## config.mk

```make
export PLATFORM = ihp-sg13g2
export DESIGN_NAME = jtag_tap_driver
export DESIGN_NICKNAME = d
export VERILOG_FILES = /design/src/rtl/jtag_tap_driver.sv
export SDC_FILE = /design/constraint.sdc
export NUM_CORES = 1
export LEC_CHECK = 0
export BUFFER_PORTS_ARGS = -buffer_cell sg13g2_buf_4
export CAP_MARGIN = 10
export CORE_MARGIN = 20
export CORE_UTILIZATION = 62
export DETAILED_ROUTE_END_ITERATION = 8
export GPL_TIMING_DRIVEN = 1
export PLACE_DENSITY_LB_ADDON = 0.12
export SLEW_MARGIN = 40
export SYNTH_ARGS = -nofsm -noshare
export SYNTH_HDL_FRONTEND = slang
export SYNTH_SLANG_ARGS = --single-unit
export TNS_END_PERCENT = 30
```

## constraint.sdc

```tcl
create_clock -name TCK -period 4.6 [get_ports TCK]
set_clock_uncertainty 0.2 [all_clocks]
set_input_delay 0.92 -clock TCK [delete_from_list [all_inputs] [get_ports TCK]]
set_output_delay 0.92 -clock TCK [all_outputs]
set_load 0.05 [all_outputs]
```

## src/rtl/jtag_tap_driver.sv

```systemverilog
// Host-side JTAG scan driver: walks the target TAP through IR/DR scans, resets and idle runs.
// Optional IR capture-pattern check is built when JTAG_DRV_IRCHK_EN is defined.
module jtag_tap_driver #(
    parameter int unsigned IR_LEN  = 5,
    parameter int unsigned MAX_LEN = 32
) (
    input  logic                       TCK,
    input  logic                       TRST,
    input  logic                       cmd_valid,
    output logic                       cmd_ready,
    input  logic [1:0]                 cmd_type,
    input  logic [$clog2(MAX_LEN)-1:0] cmd_len,
    input  logic [MAX_LEN-1:0]         cmd_data,
    output logic                       TMS,
    output logic                       TDI,
    input  logic                       TDO,
    output logic                       rsp_valid,
    output logic [MAX_LEN-1:0]         rsp_data,
    output logic                       ir_capture_err
);
    localparam int unsigned LW = $clog2(MAX_LEN);
    localparam int unsigned CW = LW + 1;

    localparam logic [1:0] CmdIr  = 2'b00;
    localparam logic [1:0] CmdDr  = 2'b01;
    localparam logic [1:0] CmdRst = 2'b10;
    localparam logic [1:0] CmdRun = 2'b11;

    typedef enum logic [3:0] {
        StReset, StIdle, StSelDr, StSelIr, StCapture, StShift, StExit1, StUpdate, StRun
    } state_e;

    state_e             st_q;
    logic [1:0]         typ_q;
    logic               busy_q;
    logic [CW-1:0]      cnt_q;
    logic [CW-1:0]      len_q;
    logic [MAX_LEN-1:0] sh_q;
    logic [CW-1:0]      cmd_len_eff;
    logic               last_shift;
    logic               next_last;

    assign cmd_len_eff = (cmd_len == '0) ? CW'(MAX_LEN) : {1'b0, cmd_len};
    assign last_shift  = (cnt_q == len_q - CW'(1));
    assign next_last   = (cnt_q + CW'(2) == len_q);
    assign cmd_ready   = (st_q == StIdle) && !TMS;

    // TMS is always the value the target will sample on the next edge, so each
    // transition loads the TMS required to leave the state just entered.
    always_ff @(posedge TCK or negedge TRST) begin
        if (!TRST) begin
            st_q      <= StReset;
            TMS       <= 1'b1;
            TDI       <= 1'b0;
            rsp_valid <= 1'b0;
            rsp_data  <= '0;
            typ_q     <= CmdIr;
            busy_q    <= 1'b0;
            cnt_q     <= '0;
            len_q     <= '0;
            sh_q      <= '0;
        end else begin
            rsp_valid <= 1'b0;
            unique case (st_q)
                StReset: begin
                    cnt_q <= cnt_q + CW'(1);
                    TMS   <= (cnt_q < CW'(4));
                    if (cnt_q == CW'(5)) begin
                        st_q      <= StIdle;
                        cnt_q     <= '0;
                        rsp_valid <= busy_q;
                        busy_q    <= 1'b0;
                    end
                end
                StIdle: begin
                    if (TMS) begin
                        st_q <= StSelDr;
                        TMS  <= (typ_q == CmdIr);
                    end else if (cmd_valid) begin
                        typ_q    <= cmd_type;
                        busy_q   <= 1'b1;
                        sh_q     <= cmd_data;
                        rsp_data <= '0;
                        cnt_q    <= '0;
                        len_q    <= (cmd_type == CmdIr) ? CW'(IR_LEN) : cmd_len_eff;
                        case (cmd_type)
                            CmdRst: begin
                                st_q <= StReset;
                                TMS  <= 1'b1;
                            end
                            CmdRun:  st_q <= StRun;
                            CmdDr:   TMS <= 1'b1;
                            default: TMS <= 1'b1;
                        endcase
                    end
                end
                StSelDr: begin
                    st_q <= (typ_q == CmdIr) ? StSelIr : StCapture;
                    TMS  <= 1'b0;
                end
                StSelIr: begin
                    st_q <= StCapture;
                    TMS  <= 1'b0;
                end
                StCapture: begin
                    st_q  <= StShift;
                    cnt_q <= '0;
                    TMS   <= (len_q == CW'(1));
                    TDI   <= sh_q[0];
                    sh_q  <= sh_q >> 1;
                end
                StShift: begin
                    rsp_data[cnt_q[LW-1:0]] <= TDO;
                    if (last_shift) begin
                        st_q <= StExit1;
                        TMS  <= 1'b1;
                        TDI  <= 1'b0;
                    end else begin
                        cnt_q <= cnt_q + CW'(1);
                        TMS   <= next_last;
                        TDI   <= sh_q[0];
                        sh_q  <= sh_q >> 1;
                    end
                end
                StExit1: begin
                    st_q <= StUpdate;
                    TMS  <= 1'b0;
                end
                StUpdate: begin
                    st_q      <= StIdle;
                    TMS       <= 1'b0;
                    rsp_valid <= 1'b1;
                    busy_q    <= 1'b0;
                end
                StRun: begin
                    if (cnt_q == len_q - CW'(1)) begin
                        st_q      <= StIdle;
                        cnt_q     <= '0;
                        rsp_valid <= 1'b1;
                        busy_q    <= 1'b0;
                    end else begin
                        cnt_q <= cnt_q + CW'(1);
                    end
                end
                default: begin
                    st_q <= StReset;
                    TMS  <= 1'b1;
                    TDI  <= 1'b0;
                end
            endcase
        end
    end

`ifdef JTAG_DRV_IRCHK_EN
    logic ir_err_q;

    // Every 1149.1 IR captures ...01 into its two LSBs; anything else means a broken chain.
    always_ff @(posedge TCK or negedge TRST) begin
        if (!TRST) begin
            ir_err_q <= 1'b0;
        end else if (cmd_valid && cmd_ready) begin
            ir_err_q <= 1'b0;
        end else if (st_q == StUpdate && typ_q == CmdIr) begin
            ir_err_q <= (rsp_data[1:0] != 2'b01);
        end
    end

    assign ir_capture_err = ir_err_q;
`else
    assign ir_capture_err = 1'b0;
`endif

endmodule

```

## ihp-sg13g2_excerpts/config.mk

```make
# Some lines of ihp-sg13g2/config.mk
# A value set with ?= is a default, which the design's own settings replace.
export DONT_USE_CELLS += \
sg13g2_lgcp_1 \
sg13g2_sighold \
sg13g2_slgcp_1 \
sg13g2_dfrbp_2
export IO_PLACER_V ?= Metal2
export IO_PLACER_H ?= Metal3
export CORE_MARGIN ?= 17.5
export PLACE_DENSITY ?= 0.65
export MIN_ROUTING_LAYER    ?= Metal2
export MAX_ROUTING_LAYER    ?= Metal5
```

## ihp-sg13g2_excerpts/tech.lef

```lef
# Some lines of ihp-sg13g2/lef/sg13g2_tech.lef
LAYER Metal2
  TYPE ROUTING ;
  DIRECTION VERTICAL ;
  PITCH 0.48 ;
  WIDTH 0.20 ;
END Metal2
LAYER Metal3
  TYPE ROUTING ;
  DIRECTION HORIZONTAL ;
  PITCH 0.42 ;
  WIDTH 0.20 ;
END Metal3
LAYER Metal4
  TYPE ROUTING ;
  DIRECTION VERTICAL ;
  PITCH 0.48 ;
  WIDTH 0.20 ;
END Metal4
LAYER Metal5
  TYPE ROUTING ;
  DIRECTION HORIZONTAL ;
  PITCH 0.42 ;
  WIDTH 0.20 ;
END Metal5
# Some lines of ihp-sg13g2/lef/sg13g2_stdcell.lef
SITE CoreSite
  CLASS CORE ;
  SIZE 0.48 BY 3.78 ;
END CoreSite
```

## ihp-sg13g2_excerpts/setRC.tcl

```tcl
# Some lines of ihp-sg13g2/setRC.tcl
# kohm/um and pF/um, for estimates until the routed wires are extracted.
set_layer_rc -layer Metal2 -resistance 2.53519E-03 -capacitance 1.69121E-04
set_layer_rc -layer Metal3 -resistance 1.54329E-03 -capacitance 1.82832E-04
set_layer_rc -layer Metal4 -resistance 6.31424E-04 -capacitance 1.66454E-04
set_layer_rc -layer Metal5 -resistance 6.84051E-04 -capacitance 8.57431E-05
set_wire_rc -signal -resistance 2.07259E-03 -capacitance 1.73072E-04
set_wire_rc -clock -resistance 2.48603E-03 -capacitance 1.44812E-04
```

## ihp-sg13g2_excerpts/cells.lib

```liberty
/* An excerpt, not the whole library; the values are those that the flow read. It holds, for a
   selection of cell families, the type with the most instances after synthesis (run 1). It also
   covers part of the worst setup path after synthesis (run 1). Some of that path's arcs have their
   delay table, in full. Everything else is left out. */
/* ihp-sg13g2/lib/sg13g2_stdcell_typ_1p20V_25C.lib */
library (sg13g2_stdcell_typ_1p20V_25C) {
  delay_model : table_lookup;
  capacitive_load_unit (1,pf);
  leakage_power_unit : "1pW";
  time_unit : "1ns";
  voltage_unit : "1V";
  input_threshold_pct_fall : 50;
  input_threshold_pct_rise : 50;
  nom_temperature : 25;
  nom_voltage : 1.2;
  output_threshold_pct_fall : 50;
  output_threshold_pct_rise : 50;
  slew_lower_threshold_pct_fall : 20;
  slew_lower_threshold_pct_rise : 20;
  slew_upper_threshold_pct_fall : 80;
  slew_upper_threshold_pct_rise : 80;
  operating_conditions (sg13g2_stdcell_typ_1p20V_25C) {
    process : 1;
    temperature : 25;
    voltage : 1.2;
  }
  lu_table_template (TIMING_DELAY_7x7ds1) {
    variable_1 : input_net_transition;
    variable_2 : total_output_net_capacitance;
  }
  cell (sg13g2_buf_1) {
    area : 7.2576;
    pin (X) {
      direction : "output";
      function : "A";
      timing () {
        related_pin : "A";
        timing_sense : positive_unate;
        timing_type : combinational;
        cell_rise (TIMING_DELAY_7x7ds1) {
          index_1 ("0.0186, 0.0966, 0.174, 0.3294, 0.6408, 1.263, 2.5074");
          index_2 ("0.001, 0.0234, 0.039, 0.0648, 0.108, 0.18, 0.3");
          values ( \
            "0.0497009, 0.115315, 0.158891, 0.230819, 0.350969, 0.551218, 0.884669", \
            "0.0829743, 0.149228, 0.192875, 0.26469, 0.385024, 0.585176, 0.91895", \
            "0.103788, 0.170779, 0.214343, 0.286279, 0.406452, 0.606907, 0.940268", \
            "0.132908, 0.202704, 0.246186, 0.317797, 0.437829, 0.63809, 0.971759", \
            "0.172056, 0.249008, 0.292117, 0.363637, 0.483223, 0.683356, 1.01661", \
            "0.224761, 0.315172, 0.358203, 0.429152, 0.5489, 0.747993, 1.08054", \
            "0.295565, 0.406667, 0.45348, 0.525325, 0.64542, 0.845755, 1.1786" \
          );
        }
      }
    }
    pin (A) {
      direction : "input";
      capacitance : 0.00226339;
    }
  }
  cell (sg13g2_dfrbpq_1) {
    area : 48.9888;
    cell_leakage_power : 510.516;
    pin (Q) {
      direction : "output";
      function : "IQ";
      timing () {
        related_pin : "CLK";
        timing_sense : non_unate;
        timing_type : rising_edge;
        cell_fall (TIMING_DELAY_7x7ds1) {
          index_1 ("0.0186, 0.0966, 0.174, 0.3294, 0.6408, 1.263, 2.5074");
          index_2 ("0.001, 0.0234, 0.039, 0.0648, 0.108, 0.18, 0.3");
          values ( \
            "0.154285, 0.209118, 0.243731, 0.300859, 0.396453, 0.555453, 0.820278", \
            "0.191894, 0.246853, 0.281603, 0.338701, 0.434144, 0.593605, 0.857955", \
            "0.217177, 0.272107, 0.306819, 0.363899, 0.459339, 0.618299, 0.883161", \
            "0.253708, 0.308658, 0.343414, 0.400468, 0.495945, 0.654813, 0.919667", \
            "0.304544, 0.359502, 0.394272, 0.451322, 0.546755, 0.705678, 0.97054", \
            "0.373717, 0.428682, 0.463415, 0.520528, 0.615938, 0.774976, 1.03977", \
            "0.460282, 0.51517, 0.549932, 0.607023, 0.702482, 0.861511, 1.12629" \
          );
        }
      }
    }
    pin (CLK) {
      direction : "input";
      capacitance : 0.00276968;
    }
    pin (D) {
      direction : "input";
      capacitance : 0.00141962;
    }
    pin (RESET_B) {
      direction : "input";
      capacitance : 0.00508666;
    }
    ff (IQ,IQN) {
      clear : "RESET_B'";
      clocked_on : "CLK";
      next_state : "D";
    }
  }
  cell (sg13g2_mux2_1) {
    area : 18.144;
    cell_leakage_power : 246.339;
    pin (X) {
      direction : "output";
      function : "(!S*A0)+(S*A1)";
    }
    pin (A0) {
      direction : "input";
      capacitance : 0.00278055;
    }
    pin (A1) {
      direction : "input";
      capacitance : 0.00288461;
    }
    pin (S) {
      direction : "input";
      capacitance : 0.00505031;
    }
  }
  cell (sg13g2_nand2_1) {
    area : 7.2576;
    cell_leakage_power : 81.2456;
    pin (Y) {
      direction : "output";
      function : "!(A*B)";
    }
    pin (A) {
      direction : "input";
      capacitance : 0.00288593;
    }
    pin (B) {
      direction : "input";
      capacitance : 0.00297812;
    }
  }
  cell (sg13g2_nor2_1) {
    area : 7.2576;
    cell_leakage_power : 82.9235;
    pin (Y) {
      direction : "output";
      function : "!(A+B)";
    }
    pin (A) {
      direction : "input";
      capacitance : 0.00304068;
    }
    pin (B) {
      direction : "input";
      capacitance : 0.00291906;
    }
  }
  cell (sg13g2_o21ai_1) {
    area : 9.072;
    cell_leakage_power : 126.64;
    pin (Y) {
      direction : "output";
      function : "!((A1+A2)*B1)";
    }
    pin (A1) {
      direction : "input";
      capacitance : 0.00337155;
    }
    pin (A2) {
      direction : "input";
      capacitance : 0.0033406;
    }
    pin (B1) {
      direction : "input";
      capacitance : 0.00320963;
    }
  }
}
```

# The excerpt's cells in the synthesized netlist (run 1)
[synth_cells_by_type] cell_type="dfrbpq_1" n=86 total_area_um2=4213.0
[synth_cells_by_type] cell_type="mux2_1" n=81 total_area_um2=1469.7
[synth_cells_by_type] cell_type="nand2_1" n=62 total_area_um2=450.0
[synth_cells_by_type] cell_type="o21ai_1" n=47 total_area_um2=426.4
[synth_cells_by_type] cell_type="nor2_1" n=37 total_area_um2=268.5
[synth_cells_by_type] cell_type="buf_1" n=31 total_area_um2=225.0
[synth_cells_by_type] cell_type="types not in the excerpt (25)" n=155 total_area_um2=1583.8
[synth_cells_by_type] cell_type="all cells" n=499 total_area_um2=8636.4

# Slew, load and delay along the worst setup path after synthesis (run 1)
# No wires, ideal clock.
[synth_path_start] path_kind="register -> output" launch_clock_arrival_ns=0.0000
[synth_arcs] cell_type="dfrbpq_1" arc="CLK->Q" edges="rise->fall" in_slew_ns=0.0000 load_cap_pF=0.0022 arc_delay_ns=0.1483 out_arrival_ns=0.1483
[synth_arcs] cell_type="buf_1" arc="A->X" edges="fall->fall" in_slew_ns=0.0180 load_cap_pF=0.0250 arc_delay_ns=0.1113 out_arrival_ns=0.2596
[synth_arcs] cell_type="nor2_1" arc="B->Y" edges="fall->rise" in_slew_ns=0.0847 load_cap_pF=0.0055 arc_delay_ns=0.0834 out_arrival_ns=0.3430
[synth_arcs] cell_type="and4_1" arc="D->X" edges="rise->rise" in_slew_ns=0.0750 load_cap_pF=0.0023 arc_delay_ns=0.1647 out_arrival_ns=0.5077
[synth_arcs] cell_type="buf_1" arc="A->X" edges="rise->rise" in_slew_ns=0.0366 load_cap_pF=0.0617 arc_delay_ns=0.2301 out_arrival_ns=0.7378
[synth_capture] arrival_ns=0.7378 t_required_ns=3.4800 path_slack_ns=2.7422

==> impl_metrics.prom, run 1 <==
# TYPE chip_impl_metric gauge
chip_impl_info{name="run_status",value="finished, violations left"} 1
chip_impl_info{name="violated_checks",value="max-fanout violations"} 1
chip_impl_metric{name="pin_count_of_the_biggest_net_entering_global_routing",unit=""} 17
chip_impl_metric{name="slew-limit-headroom",unit="%"} 80.3
chip_impl_metric{name="post_layout_cell_count",unit=""} 602
chip_impl_info{name="root_buffer",value="sg13g2_buf_4"} 1
chip_impl_metric{name="fp.coreArea",unit="sq um"} 13300
chip_impl_metric{name="internal_portion_of_total_power",unit="mW"} 2.20
chip_impl_metric{name="io-pin-count",unit=""} 80
chip_impl_metric{name="max_cap_viol_count",unit=""} 0
chip_impl_metric{name="p_comb_share",unit="%"} 36.3
chip_impl_metric{name="final_hold_vio_count",unit=""} 0
chip_impl_metric{name="die_x",unit="microns"} 158
chip_impl_metric{name="antenna_found_initial",unit=""} 0
chip_impl_metric{name="clock_power_share",unit="%"} 15.1
chip_impl_metric{name="num_rows",unit=""} 30
chip_impl_metric{name="layout.nets",unit=""} 637
chip_impl_metric{name="worst-path-buf-inv",unit=""} 3
chip_impl_metric{name="drtIter0Drc",unit=""} 197
chip_impl_info{name="holdCritPathClass",value="flop to flop"} 1
chip_impl_metric{name="wirelength_metal2",unit="microns"} 8400
chip_impl_metric{name="layout.cell_area.non_filler",unit="sq um"} 10100
chip_impl_metric{name="dp.final_hpwl",unit="microns"} 12500
chip_impl_info{name="timing_worst_setup_path_type",value="flop to flop"} 1
chip_impl_metric{name="synthesis.area_per_instance",unit="sq um"} 17.3
chip_impl_info{name="unrepaired_setup_endpoints_after_global_routing",value="no"} 1
chip_impl_metric{name="place_area",unit="sq um"} 9650
chip_impl_metric{name="cts_buffers",unit=""} 17
chip_impl_metric{name="sequential_area_share_after_synthesis",unit="%"} 48.8
chip_impl_info{name="crit_path_frequent_cell",value="sg13g2_buf_1"} 1
chip_impl_metric{name="wire_per_inst",unit="microns"} 27.1
chip_impl_metric{name="holdWs",unit="ps"} 91.3
chip_impl_metric{name="synthToLayoutAreaGrowth",unit="%"} 16.9
chip_impl_metric{name="yosys.cell_types.count",unit=""} 31
chip_impl_metric{name="well_tap_count",unit=""} 0
chip_impl_metric{name="final_setup_violation_count",unit=""} 0
chip_impl_metric{name="cts.path.max_buffers",unit=""} 2
chip_impl_metric{name="yosys_warnings",unit=""} 1
chip_impl_metric{name="routed-wl-metal3",unit="microns"} 7210
chip_impl_info{name="timing.critical_path.to_type",value="flop"} 1
chip_impl_metric{name="post_cts_hold_buffer_count",unit=""} 0
chip_impl_metric{name="antenna_cells",unit=""} 0
chip_impl_metric{name="metal4WireLength",unit="microns"} 658
chip_impl_metric{name="die_h",unit="microns"} 158
chip_impl_metric{name="clkSinkCount",unit=""} 86
chip_impl_metric{name="drive_gt1_share",unit="%"} 15.9
chip_impl_metric{name="grt_util_all_layers",unit="%"} 9.13
chip_impl_info{name="min_from",value="len_q[0]$_DFFE_PN0P_"} 1
chip_impl_metric{name="initial_core_util",unit="%"} 64.8
chip_impl_metric{name="cts_resized",unit=""} 0
chip_impl_info{name="crit_path_cell_trace",value="buf_1 -> or2_1 -> or3_1 -> a221oi_1 -> nand3_1 -> a21oi_2 -> buf_1 -> buf_1 -> mux2_1"} 1
chip_impl_metric{name="ff2ff_setup_slack",unit="ps"} 2250
chip_impl_metric{name="power.share.switching",unit="%"} 28.4
chip_impl_metric{name="postRouteAntennaNets",unit=""} 0
chip_impl_metric{name="die_area",unit="sq um"} 25000
chip_impl_metric{name="port_buffer_count",unit=""} 78
chip_impl_metric{name="synthesis.nets",unit=""} 542
chip_impl_metric{name="leakage",unit="nW"} 281
chip_impl_metric{name="grt_pass1_wl",unit="microns"} 25700
chip_impl_metric{name="cp.required",unit="ps"} 4610
chip_impl_metric{name="placedCellCount",unit=""} 575
chip_impl_metric{name="finalCriticalPeriod",unit="ps"} 2350
chip_impl_info{name="worst_hold_path.endpoint",value="len_q[0]$_DFFE_PN0P_"} 1
chip_impl_metric{name="worst-slew-pin-transition",unit="ps"} 493
chip_impl_metric{name="timing_max_transition_violations_final",unit=""} 0
chip_impl_info{name="layout.cells.most_common_list",value="sg13g2_dfrbpq_1 (86), sg13g2_mux2_1 (81), sg13g2_buf_4 (79)"} 1
chip_impl_metric{name="worst_skew_pair.late_latency",unit="ps"} 340
chip_impl_metric{name="post-cts-setup-buffers",unit=""} 0
chip_impl_metric{name="synth_area",unit="sq um"} 8640
chip_impl_metric{name="drc",unit=""} 0
chip_impl_info{name="cp-start-kind",value="flop"} 1
chip_impl_info{name="worstReg2RegStart",value="len_q[0]$_DFFE_PN0P_"} 1
chip_impl_metric{name="place_congestion",unit=""} 0.509
chip_impl_metric{name="critPathArrivalTime",unit="ps"} 2360
chip_impl_info{name="tritoncts_clock_tree",value="built"} 1
chip_impl_metric{name="post_drt_via_cell_ratio",unit=""} 6.42
chip_impl_metric{name="p_switching",unit="uW"} 874
chip_impl_info{name="timing.rr.end",value="sh_q[7]$_DFFE_PN0P_"} 1
chip_impl_metric{name="yosys_register_bits",unit=""} 86
chip_impl_metric{name="crit_cells",unit=""} 9
chip_impl_metric{name="power_per_cell_area",unit="nW/um^2"} 305
chip_impl_metric{name="cp_max_fo",unit=""} 8
chip_impl_metric{name="worst-r2r-cell-count",unit=""} 9
chip_impl_metric{name="count_of_mapped_cells_out_of_synthesis",unit=""} 499
chip_impl_metric{name="critical-path-max-stage-delay",unit="ps"} 340
chip_impl_metric{name="vdd_drop_max",unit="mV"} 6.02
chip_impl_metric{name="grt_pass1_vias",unit=""} 3965
chip_impl_metric{name="fin_crit_sh",unit="%"} 51.2
chip_impl_metric{name="route.final.wire_length",unit="microns"} 16300
chip_impl_metric{name="min_delay_path_depth",unit=""} 2
chip_impl_metric{name="drt_pass1_iterations",unit=""} 5
chip_impl_info{name="layout.cells.most_common",value="sg13g2_dfrbpq_1"} 1
chip_impl_metric{name="drv_fanout",unit=""} 1
chip_impl_metric{name="clock.fmax",unit="MHz"} 425
chip_impl_info{name="cp_delay_by_family_top",value="buffers and inverters"} 1
chip_impl_info{name="synth_flop_cell",value="sg13g2_dfrbpq_1"} 1
chip_impl_metric{name="h-tree-depth",unit=""} 4
chip_impl_metric{name="final.setup.tns",unit="ps"} 0
chip_impl_metric{name="power_frac_seq",unit="%"} 48.6
chip_impl_metric{name="post-route-util",unit="%"} 75.7
chip_impl_info{name="worst_path_max_delay_cell",value="sg13g2_a221oi_1"} 1
chip_impl_metric{name="clock_input_transition_at_the_sequential_cells_of_the_worst_setup_and_hold_paths",unit="ps"} 40
chip_impl_metric{name="vias",unit=""} 3867
chip_impl_metric{name="globalRoute.totalOverflow",unit=""} 0
registers in the layout (all words and copies together), names as in the netlist:
name,count
typ_q,2
busy_q,1
sh_q,32
st_q,4
cnt_q,6
rsp_valid,1
TDI,1
rsp_data,32
len_q,6
TMS,1
worst max-delay path by stage:
stage	startpoint	endpoint
after floorplan	st_q[1]$_DFFE_PN0P_	cmd_ready
after global placement	TRST	rsp_data[25]$_DFFE_PN0P_
after detailed placement	TRST	rsp_data[20]$_DFFE_PN0P_
after CTS	len_q[0]$_DFFE_PN0P_	sh_q[7]$_DFFE_PN0P_
after global routing	len_q[0]$_DFFE_PN0P_	sh_q[7]$_DFFE_PN0P_
final	len_q[0]$_DFFE_PN0P_	sh_q[7]$_DFFE_PN0P_
power by group through the flow:
stage | registers (mW) | clock network (mW) | logic, mW
finish | 1.50 | 0.465 | 1.12
global route | 1.52 | 0.498 | 1.21
CTS | 1.50 | 0.471 | 1.11
detailed placement | 1.51 | 0 | 1.11
global placement | 1.50 | 0 | 1.08
floorplan | 1.53 | 0 | 0.858
logic make-up (layout without fill, tap and decap cells):
family | count (synthesis) | count (layout) | share of synthesized area, %
compound gates | 66 | 66 | 7.33
xor+xnor | 7 | 7 | 1.18
buf+inv | 60 | 163 | 5.99
flops | 86 | 86 | 48.8
mux | 81 | 81 | 17.0
other cells | 1 | 1 | 0.0840
simple gates | 198 | 198 | 19.6
stage by stage:
stage                     setup slack [ps]  power [mW]
after floorplan                       2740        2.39
after global placement                2320        2.58
after detailed placement              2280        2.61
after CTS                             2270        3.08
after global routing                  2090        3.23
final                                 2250        3.08
routing by layer:
metal / share of wire (%) / vias to the layer above / track usage [%]
Metal5: 0.21 / - / 0
Metal4: 4.0 / 4 / 0.186
Metal3: 44 / 137 / 13.9
Metal2: 51 / 1751 / 23.5
Metal1: - / 1975 / -
cell type report:
cell class	count	area (sq um)
repair buffers	122	1450
tie cells	1	7.26
multi-input cells	352	3900
fillers	543	3240
clock inverters	10	54.4
inverters	14	76.2
clock buffers	17	392
flip-flops and latches	86	4210
synth_stat cells (2+ instances only):
cell type,count,area [sq um]
sg13g2_and4_1,2,29.0
sg13g2_dfrbpq_1,86,4210
sg13g2_a21oi_1,9,81.6
sg13g2_nand2_1,62,450
sg13g2_nor2b_1,5,45.4
sg13g2_nor2_1,37,269
sg13g2_buf_4,4,58.1
sg13g2_or2_1,5,45.4
sg13g2_xnor2_1,6,87.1
sg13g2_buf_2,7,63.5
sg13g2_buf_8,4,94.3
sg13g2_nand4_1,13,142
sg13g2_mux2_1,81,1470
sg13g2_and2_1,21,191
sg13g2_nor4_1,5,54.4
sg13g2_nand2b_1,5,45.4
sg13g2_nor3_1,9,81.6
sg13g2_nand3b_1,2,25.4
sg13g2_and3_1,2,25.4
sg13g2_inv_1,14,76.2
sg13g2_a221oi_1,2,29.0
sg13g2_a21o_1,3,38.1
sg13g2_a22oi_1,4,43.4
sg13g2_nand3_1,25,227
sg13g2_buf_1,31,225
sg13g2_or3_1,4,50.8
sg13g2_o21ai_1,47,426
worst reg2reg max path, delay by kind of cell, from the launching register on:
kind | cells | stage delay, ps
AO/OA/AOI/OAI | 2 | 490
flip-flops | 1 | 180
multiplexers | 1 | 230
AND/OR/NAND/NOR | 3 | 510
buffers and inverters | 3 | 620
Power figures use the tool's default switching activity.
==> inputs of run 2 (changes only) <==
--- a/config.mk
+++ b/config.mk
@@ -8,7 +8,7 @@
 export BUFFER_PORTS_ARGS = -buffer_cell sg13g2_buf_4
 export CAP_MARGIN = 10
 export CORE_MARGIN = 20
-export CORE_UTILIZATION = 62
+export CORE_UTILIZATION = 52
 export DETAILED_ROUTE_END_ITERATION = 8
 export GPL_TIMING_DRIVEN = 1
 export PLACE_DENSITY_LB_ADDON = 0.12
==> constraint.sdc (replaced) <==
create_clock -name TCK -period 2 [get_ports TCK]
set_clock_uncertainty 0.2 [all_clocks]
set_input_delay 0.4 -clock TCK [delete_from_list [all_inputs] [get_ports TCK]]
set_output_delay 0.4 -clock TCK [all_outputs]
set_load 0.05 [all_outputs]
==> run 2 against run 1 <==
Against the previous run:
- the flow still finishes with violations (max-fanout violations)
- sequential power increased by 130%
- non-clock buffer count increased by 17
- critical path depth down 1
- hold slack got worse by 51 ps
- worst setup slack lost 2100 ps
- clock power up 130%
- global-route usage shrank 1.2 points
- largest cell class unchanged
- largest power group unchanged
==> impl_metrics.prom, run 2 (synthesized netlist as in run 1, its figures left out) <==
# TYPE chip_impl_metric gauge
chip_impl_info{name="run_status",value="finished, violations left"} 1
chip_impl_info{name="violated_checks",value="max-fanout violations"} 1
chip_impl_metric{name="worst-r2r-cell-count",unit=""} 8
chip_impl_metric{name="min_delay_path_depth",unit=""} 3
chip_impl_metric{name="cts.path.max_buffers",unit=""} 2
chip_impl_metric{name="postRouteAntennaNets",unit=""} 0
chip_impl_metric{name="die_x",unit="microns"} 169
chip_impl_metric{name="cp.required",unit="ps"} 2010
chip_impl_metric{name="drive_gt1_share",unit="%"} 16.3
chip_impl_metric{name="globalRoute.totalOverflow",unit=""} 0
chip_impl_metric{name="num_rows",unit=""} 33
chip_impl_metric{name="timing_max_transition_violations_final",unit=""} 0
chip_impl_metric{name="vdd_drop_max",unit="mV"} 5.53
chip_impl_metric{name="grt_util_all_layers",unit="%"} 7.97
chip_impl_metric{name="drt_pass1_iterations",unit=""} 4
chip_impl_info{name="root_buffer",value="sg13g2_buf_4"} 1
chip_impl_metric{name="fillerInstances",unit=""} 800
chip_impl_metric{name="wire_per_inst",unit="microns"} 26.1
chip_impl_info{name="layout.cells.most_common",value="sg13g2_dfrbpq_1"} 1
chip_impl_metric{name="power_per_cell_area",unit="nW/um^2"} 700
chip_impl_metric{name="critPathArrivalTime",unit="ps"} 1900
chip_impl_metric{name="initial_core_util",unit="%"} 53.8
chip_impl_metric{name="h-tree-depth",unit=""} 4
chip_impl_info{name="crit_path_cell_trace",value="or3_1 -> or3_1 -> a221oi_1 -> nand3_1 -> a21oi_2 -> buf_2 -> buf_2 -> mux2_1"} 1
chip_impl_metric{name="power_frac_seq",unit="%"} 47.9
chip_impl_metric{name="cts_buffers",unit=""} 17
chip_impl_metric{name="cts_resized",unit=""} 0
chip_impl_metric{name="clock_power_share",unit="%"} 15.1
chip_impl_info{name="holdCritPathClass",value="primary input to flop"} 1
chip_impl_metric{name="place_congestion",unit=""} 0.505
chip_impl_metric{name="cp_max_fo",unit=""} 8
chip_impl_metric{name="slew-limit-headroom",unit="%"} 81.5
chip_impl_metric{name="well_tap_count",unit=""} 0
chip_impl_info{name="tritoncts_clock_tree",value="built"} 1
chip_impl_info{name="timing.critical_path.to_type",value="flop"} 1
chip_impl_metric{name="synthToLayoutAreaGrowth",unit="%"} 18.6
chip_impl_metric{name="clock.fmax",unit="MHz"} 529
chip_impl_metric{name="placedCellCount",unit=""} 591
chip_impl_metric{name="worst-slew-pin-transition",unit="ps"} 463
chip_impl_metric{name="post_cts_hold_buffer_count",unit=""} 0
chip_impl_metric{name="fin_crit_sh",unit="%"} 94.4
chip_impl_metric{name="grt_pass1_wl",unit="microns"} 26100
chip_impl_metric{name="power",unit="mW"} 7.17
chip_impl_metric{name="final_hold_vio_count",unit=""} 0
chip_impl_metric{name="final_setup_violation_count",unit=""} 0
chip_impl_metric{name="power.share.switching",unit="%"} 28.3
chip_impl_info{name="largestRegisters",value="rsp_data (32), sh_q (32)"} 1
chip_impl_metric{name="drc",unit=""} 0
chip_impl_metric{name="final.setup.tns",unit="ps"} 0
chip_impl_metric{name="die_h",unit="microns"} 169
chip_impl_info{name="layout.cells.most_common_list",value="sg13g2_dfrbpq_1 (86), sg13g2_mux2_1 (81), sg13g2_buf_4 (80)"} 1
chip_impl_metric{name="critical-path-max-stage-delay",unit="ps"} 240
chip_impl_metric{name="grt_pass1_vias",unit=""} 4000
chip_impl_metric{name="vias",unit=""} 3799
chip_impl_metric{name="worst_skew_pair.late_latency",unit="ps"} 340
chip_impl_metric{name="finalCriticalPeriod",unit="ps"} 1890
chip_impl_metric{name="drv_fanout",unit=""} 1
chip_impl_metric{name="antenna_found_initial",unit=""} 0
chip_impl_metric{name="antenna_cells",unit=""} 0
chip_impl_metric{name="dp.final_hpwl",unit="microns"} 12800
chip_impl_metric{name="drtIter0Drc",unit=""} 209
chip_impl_info{name="timing_worst_setup_path_type",value="flop to flop"} 1
chip_impl_metric{name="p_comb_share",unit="%"} 37.1
chip_impl_metric{name="clock_input_transition_at_the_sequential_cells_of_the_worst_setup_and_hold_paths",unit="ps"} 40
chip_impl_metric{name="post-cts-setup-buffers",unit=""} 0
chip_impl_metric{name="max_cap_viol_count",unit=""} 0
chip_impl_metric{name="fp.coreArea",unit="sq um"} 16000
chip_impl_metric{name="route.final.wire_length",unit="microns"} 16200
chip_impl_info{name="unrepaired_setup_endpoints_after_global_routing",value="no"} 1
chip_impl_metric{name="io-pin-count",unit=""} 80
chip_impl_info{name="cp-start-kind",value="flop"} 1
chip_impl_metric{name="p_switching",unit="mW"} 2.03
chip_impl_metric{name="leakage",unit="nW"} 431
chip_impl_metric{name="post_layout_cell_count",unit=""} 619
chip_impl_info{name="worst_path_max_delay_cell",value="sg13g2_dfrbpq_1"} 1
chip_impl_metric{name="port_buffer_count",unit=""} 78
chip_impl_metric{name="internal_portion_of_total_power",unit="mW"} 5.14
chip_impl_metric{name="layout.nets",unit=""} 654
chip_impl_metric{name="die_area",unit="sq um"} 28500
chip_impl_metric{name="post_drt_via_cell_ratio",unit=""} 6.14
chip_impl_metric{name="clkSinkCount",unit=""} 86
chip_impl_metric{name="pin_count_of_the_biggest_net_entering_global_routing",unit=""} 17
==> run 2: changes by cell type in the layout (fill, tap and decap cells not counted) <==
cell,previous run,this run
sg13g2_buf_1,44,56
sg13g2_buf_2,0,3
sg13g2_buf_8,16,17
sg13g2_buf_4,79,80
==> run 2: worst paths after layout <==
path | startpoint | to | slack (ps)
worst min register to register | rsp_data[12]$_DFFE_PN0P_ | rsp_data[12]$_DFFE_PN0P_ | 100
worst min-delay path | cmd_len[1] | len_q[1]$_DFFE_PN0P_ | 40
worst max-delay path | len_q[2]$_DFFE_PN0P_ | sh_q[24]$_DFFE_PN0P_ | 110
max in group asynchronous | TRST | sh_q[1]$_DFFE_PN0P_ | 990
worst max register to register | len_q[2]$_DFFE_PN0P_ | sh_q[24]$_DFFE_PN0P_ | 110
min in group asynchronous | TRST | cnt_q[3]$_DFFE_PN0P_ | 70
==> run 2: through the flow <==
step / hold WS [ps] / area (sq um) / utilization [%] / setup WS (ps)
final: 40.4 / 10200 / 63.9 / 111
after global routing: 14.2 / 10200 / 63.9 / 8.83
after CTS: 34.6 / 10200 / 63.8 / 106
after detailed placement: 90.8 / 9790 / 61.0 / 115
after global placement: 85.0 / 9790 / 61.0 / 169
after floorplan: 70.3 / 8640 / - / 301
==> run 2: power by group through the flow <==
stage / registers (mW) / logic, mW / clock network [mW]
floorplan: 3.52 / 1.97 / 0
global placement: 3.45 / 2.58 / 0
detailed placement: 3.46 / 2.66 / 0
CTS: 3.44 / 2.66 / 1.10
global route: 3.49 / 2.89 / 1.16
finish: 3.43 / 2.66 / 1.08
==> run 2: layout make-up <==
cell class              count  area [sq um]  share of cell area [%]
tie cells                   1          7.26                  0.0708
flip-flops and latches     86          4210                    41.1
clock buffers              17           392                    3.83
clock inverters            10          54.4                   0.531
inverters                  14          76.2                   0.744
repair buffers            139          1600                    15.7
multi-input cells         352          3900                    38.1
==> run 2: critical path: cells and delay by family (launching register included) <==
kind / cells / cell delay, ps
simple gates: 3 / 530
compound gates: 2 / 330
buf+inv: 2 / 280
flops: 1 / 240
mux: 1 / 180
==> run 2: layer usage <==
metal	vias to the layer above	wire length [microns]	GRT usage, %
Metal1	2013	-	-
Metal2	1724	8540	20.0
Metal3	60	7350	12.7
Metal4	2	265	0
Metal5	-	27	0
==> inputs of run 3 (changes only) <==
--- a/config.mk
+++ b/config.mk
@@ -8,7 +8,7 @@
 export BUFFER_PORTS_ARGS = -buffer_cell sg13g2_buf_4
 export CAP_MARGIN = 10
 export CORE_MARGIN = 20
-export CORE_UTILIZATION = 52
+export CORE_UTILIZATION = 30
 export DETAILED_ROUTE_END_ITERATION = 8
 export GPL_TIMING_DRIVEN = 1
 export PLACE_DENSITY_LB_ADDON = 0.12
==> run 3 against run 2 <==
Against the previous run:
- the flow still finishes with violations (max-fanout violations)
- hold slack better by 45 ps
- routed wire length rose by 14%
- sequential power barely moved
- flip-flop and latch count did not move
- utilization fell by 26 points
- critical path depth unchanged
- register-to-register slack gained 60 ps
- global-route usage decreased by 2.2 points
- maximum frequency grew 3.0%
- highest routed layer is now Metal4
==> impl_metrics.prom, run 3 (synthesized netlist as in run 1, its figures left out) <==
# TYPE chip_impl_metric gauge
chip_impl_info{name="cp-start-kind",value="flop"} 1
chip_impl_metric{name="wirelength_metal2",unit="microns"} 9360
chip_impl_info{name="layout.cells.most_common",value="sg13g2_dfrbpq_1"} 1
chip_impl_metric{name="fin_crit_sh",unit="%"} 91.7
chip_impl_metric{name="cts.path.max_buffers",unit=""} 2
chip_impl_metric{name="max_cap_viol_count",unit=""} 0
chip_impl_info{name="worstReg2RegStart",value="len_q[3]$_DFFE_PN0P_"} 1
chip_impl_metric{name="num_rows",unit=""} 44
chip_impl_metric{name="grt_util_all_layers",unit="%"} 5.78
chip_impl_metric{name="place_congestion",unit=""} 0.552
chip_impl_info{name="crit_path_cell_trace",value="or3_1 -> or3_1 -> a221oi_1 -> buf_1 -> nand3_1 -> buf_1 -> nand4_1 -> nand3_1"} 1
chip_impl_metric{name="crit_cells",unit=""} 8
chip_impl_metric{name="metal4WireLength",unit="microns"} 255
chip_impl_info{name="unrepaired_setup_endpoints_after_global_routing",value="no"} 1
chip_impl_metric{name="cp_max_fo",unit=""} 8
chip_impl_info{name="root_buffer",value="sg13g2_buf_8"} 1
chip_impl_metric{name="drt_pass1_iterations",unit=""} 4
chip_impl_metric{name="port_buffer_count",unit=""} 78
chip_impl_info{name="launch_point_of_the_critical_path",value="len_q[3]$_DFFE_PN0P_"} 1
chip_impl_metric{name="final_setup_violation_count",unit=""} 0
chip_impl_metric{name="postRouteAntennaNets",unit=""} 0
chip_impl_metric{name="critPathArrivalTime",unit="ps"} 1790
chip_impl_metric{name="holdWs",unit="ps"} 85.6
chip_impl_metric{name="power",unit="mW"} 7.94
chip_impl_metric{name="power_per_cell_area",unit="nW/um^2"} 745
chip_impl_metric{name="finalCriticalPeriod",unit="ps"} 1830
chip_impl_metric{name="critical-path-max-stage-delay",unit="ps"} 230
chip_impl_metric{name="grt_pass1_wl",unit="microns"} 29200
chip_impl_metric{name="post-route-util",unit="%"} 37.8
chip_impl_metric{name="grt_pass1_vias",unit=""} 4126
chip_impl_info{name="worst_path_max_delay_cell",value="sg13g2_dfrbpq_1"} 1
chip_impl_metric{name="io-pin-count",unit=""} 80
chip_impl_metric{name="synthToLayoutAreaGrowth",unit="%"} 23.3
chip_impl_info{name="timing.rr.end",value="cnt_q[5]$_DFFE_PN0P_"} 1
chip_impl_metric{name="drc",unit=""} 0
chip_impl_info{name="critPathCapture",value="cnt_q[5]$_DFFE_PN0P_"} 1
chip_impl_metric{name="worst-path-buf-inv",unit=""} 2
chip_impl_metric{name="antenna_cells",unit=""} 0
chip_impl_metric{name="die_x",unit="microns"} 210
chip_impl_metric{name="route.final.wire_length",unit="microns"} 18500
chip_impl_metric{name="post-cts-setup-buffers",unit=""} 0
chip_impl_metric{name="leakage",unit="nW"} 1160
chip_impl_metric{name="clock_input_transition_at_the_sequential_cells_of_the_worst_setup_and_hold_paths",unit="ps"} 30
chip_impl_info{name="cp_delay_by_family_top",value="simple AND/OR/NAND/NOR gates"} 1
chip_impl_metric{name="cts_resized",unit=""} 0
chip_impl_metric{name="initial_core_util",unit="%"} 30.6
chip_impl_info{name="holdCritPathClass",value="primary input to flop"} 1
chip_impl_metric{name="post_drt_via_cell_ratio",unit=""} 6.19
chip_impl_metric{name="final_hold_vio_count",unit=""} 0
chip_impl_metric{name="cts_buffers",unit=""} 17
chip_impl_metric{name="routed-wl-metal3",unit="microns"} 8850
chip_impl_metric{name="worst_skew_pair.late_latency",unit="ps"} 300
chip_impl_metric{name="clock.fmax",unit="MHz"} 546
chip_impl_metric{name="ff2ff_setup_slack",unit="ps"} 170
chip_impl_info{name="tritoncts_clock_tree",value="built"} 1
chip_impl_metric{name="post_cts_hold_buffer_count",unit=""} 0
chip_impl_info{name="timing.critical_path.to_type",value="flop"} 1
chip_impl_metric{name="layout.nets",unit=""} 658
chip_impl_metric{name="worst-slew-pin-transition",unit="ps"} 467
chip_impl_metric{name="drive_gt1_share",unit="%"} 17.2
chip_impl_info{name="layout.cells.most_common_list",value="sg13g2_dfrbpq_1 (86), sg13g2_mux2_1 (81), sg13g2_buf_4 (80)"} 1
chip_impl_metric{name="drv_fanout",unit=""} 1
chip_impl_metric{name="slew-limit-headroom",unit="%"} 81.4
chip_impl_metric{name="fp.coreArea",unit="sq um"} 28200
chip_impl_metric{name="pin_count_of_the_biggest_net_entering_global_routing",unit=""} 17
chip_impl_metric{name="worst-r2r-cell-count",unit=""} 8
chip_impl_metric{name="timing_max_transition_violations_final",unit=""} 0
chip_impl_info{name="largestRegisters",value="rsp_data (32), sh_q (32)"} 1
chip_impl_metric{name="h-tree-depth",unit=""} 4
chip_impl_info{name="run_status",value="finished, violations left"} 1
chip_impl_info{name="timing_worst_setup_path_type",value="flop to flop"} 1
chip_impl_metric{name="final.setup.tns",unit="ps"} 0
chip_impl_metric{name="antenna_found_initial",unit=""} 0
chip_impl_metric{name="globalRoute.totalOverflow",unit=""} 0
chip_impl_metric{name="die_h",unit="microns"} 210
chip_impl_metric{name="drtIter0Drc",unit=""} 165
chip_impl_metric{name="dp.final_hpwl",unit="microns"} 14700
chip_impl_metric{name="vdd_drop_max",unit="mV"} 13.6
chip_impl_info{name="violated_checks",value="max-fanout violations"} 1
chip_impl_metric{name="cp.required",unit="ps"} 1960
chip_impl_metric{name="dp_worst_setup_slack",unit="ps"} 49.5
chip_impl_metric{name="setup_ws",unit="ps"} 167
chip_impl_metric{name="well_tap_count",unit=""} 0
chip_impl_metric{name="die_area",unit="sq um"} 44000
chip_impl_metric{name="clkSinkCount",unit=""} 86
chip_impl_metric{name="wire_per_inst",unit="microns"} 29.6
chip_impl_metric{name="vias",unit=""} 3858
[run 3: report_power, final]
part	internal (mW)	total, mW	switching, mW
clock network	1.21	1.77	0.561
logic	1.38	2.72	1.34
registers	3.19	3.44	0.251
[run 3: worst min-delay path by stage]
stage	startpoint	endpoint	slack [ps]	cells past startpoint
6_report	cmd_len[1]	len_q[1]$_DFFE_PN0P_	90	3
5_1_grt	cmd_len[1]	len_q[1]$_DFFE_PN0P_	80	3
4_1_cts	cmd_len[1]	len_q[1]$_DFFE_PN0P_	70	3
3_5_place_dp	sh_q[0]$_DFFE_PN0P_	TDI$_DFFE_PN0N_	90	2
3_3_place_gp	busy_q$_DFFE_PN0P_	busy_q$_DFFE_PN0P_	90	2
2_1_floorplan	sh_q[0]$_DFFE_PN0P_	TDI$_DFFE_PN0N_	70	2
[run 3: per-stage QoR]
step / instances / cell area (sq um)
2_1_floorplan: 499 / 8640
3_3_place_gp: 592 / 9800
3_5_place_dp: 592 / 9800
4_1_cts: 619 / 10600
5_1_grt: 623 / 10600
6_report: 623 / 10600
[run 3: area by class of cell]
type / count / area [sq um]
fill: 1800 / 17500
sequential: 86 / 4210
multi-input combinational: 352 / 3900
timing repair buffer: 143 / 1650
clock buffer: 17 / 749
inverter: 14 / 76.2
clock inverter: 10 / 54.4
tie: 1 / 7.26
[run 3: worst min-delay path, delay by kind of cell]
kind,cells,cell delay (ps)
AO/OA/AOI/OAI,2,90
buffers and inverters,1,60
[run 3: layer usage]
layer	vias up	track usage, %	part of all wire (%)
Metal1	2016	-	-
Metal2	1799	13.6	51
Metal3	43	9.90	48
Metal4	0	0.0301	1.4
Metal5	-	0	0
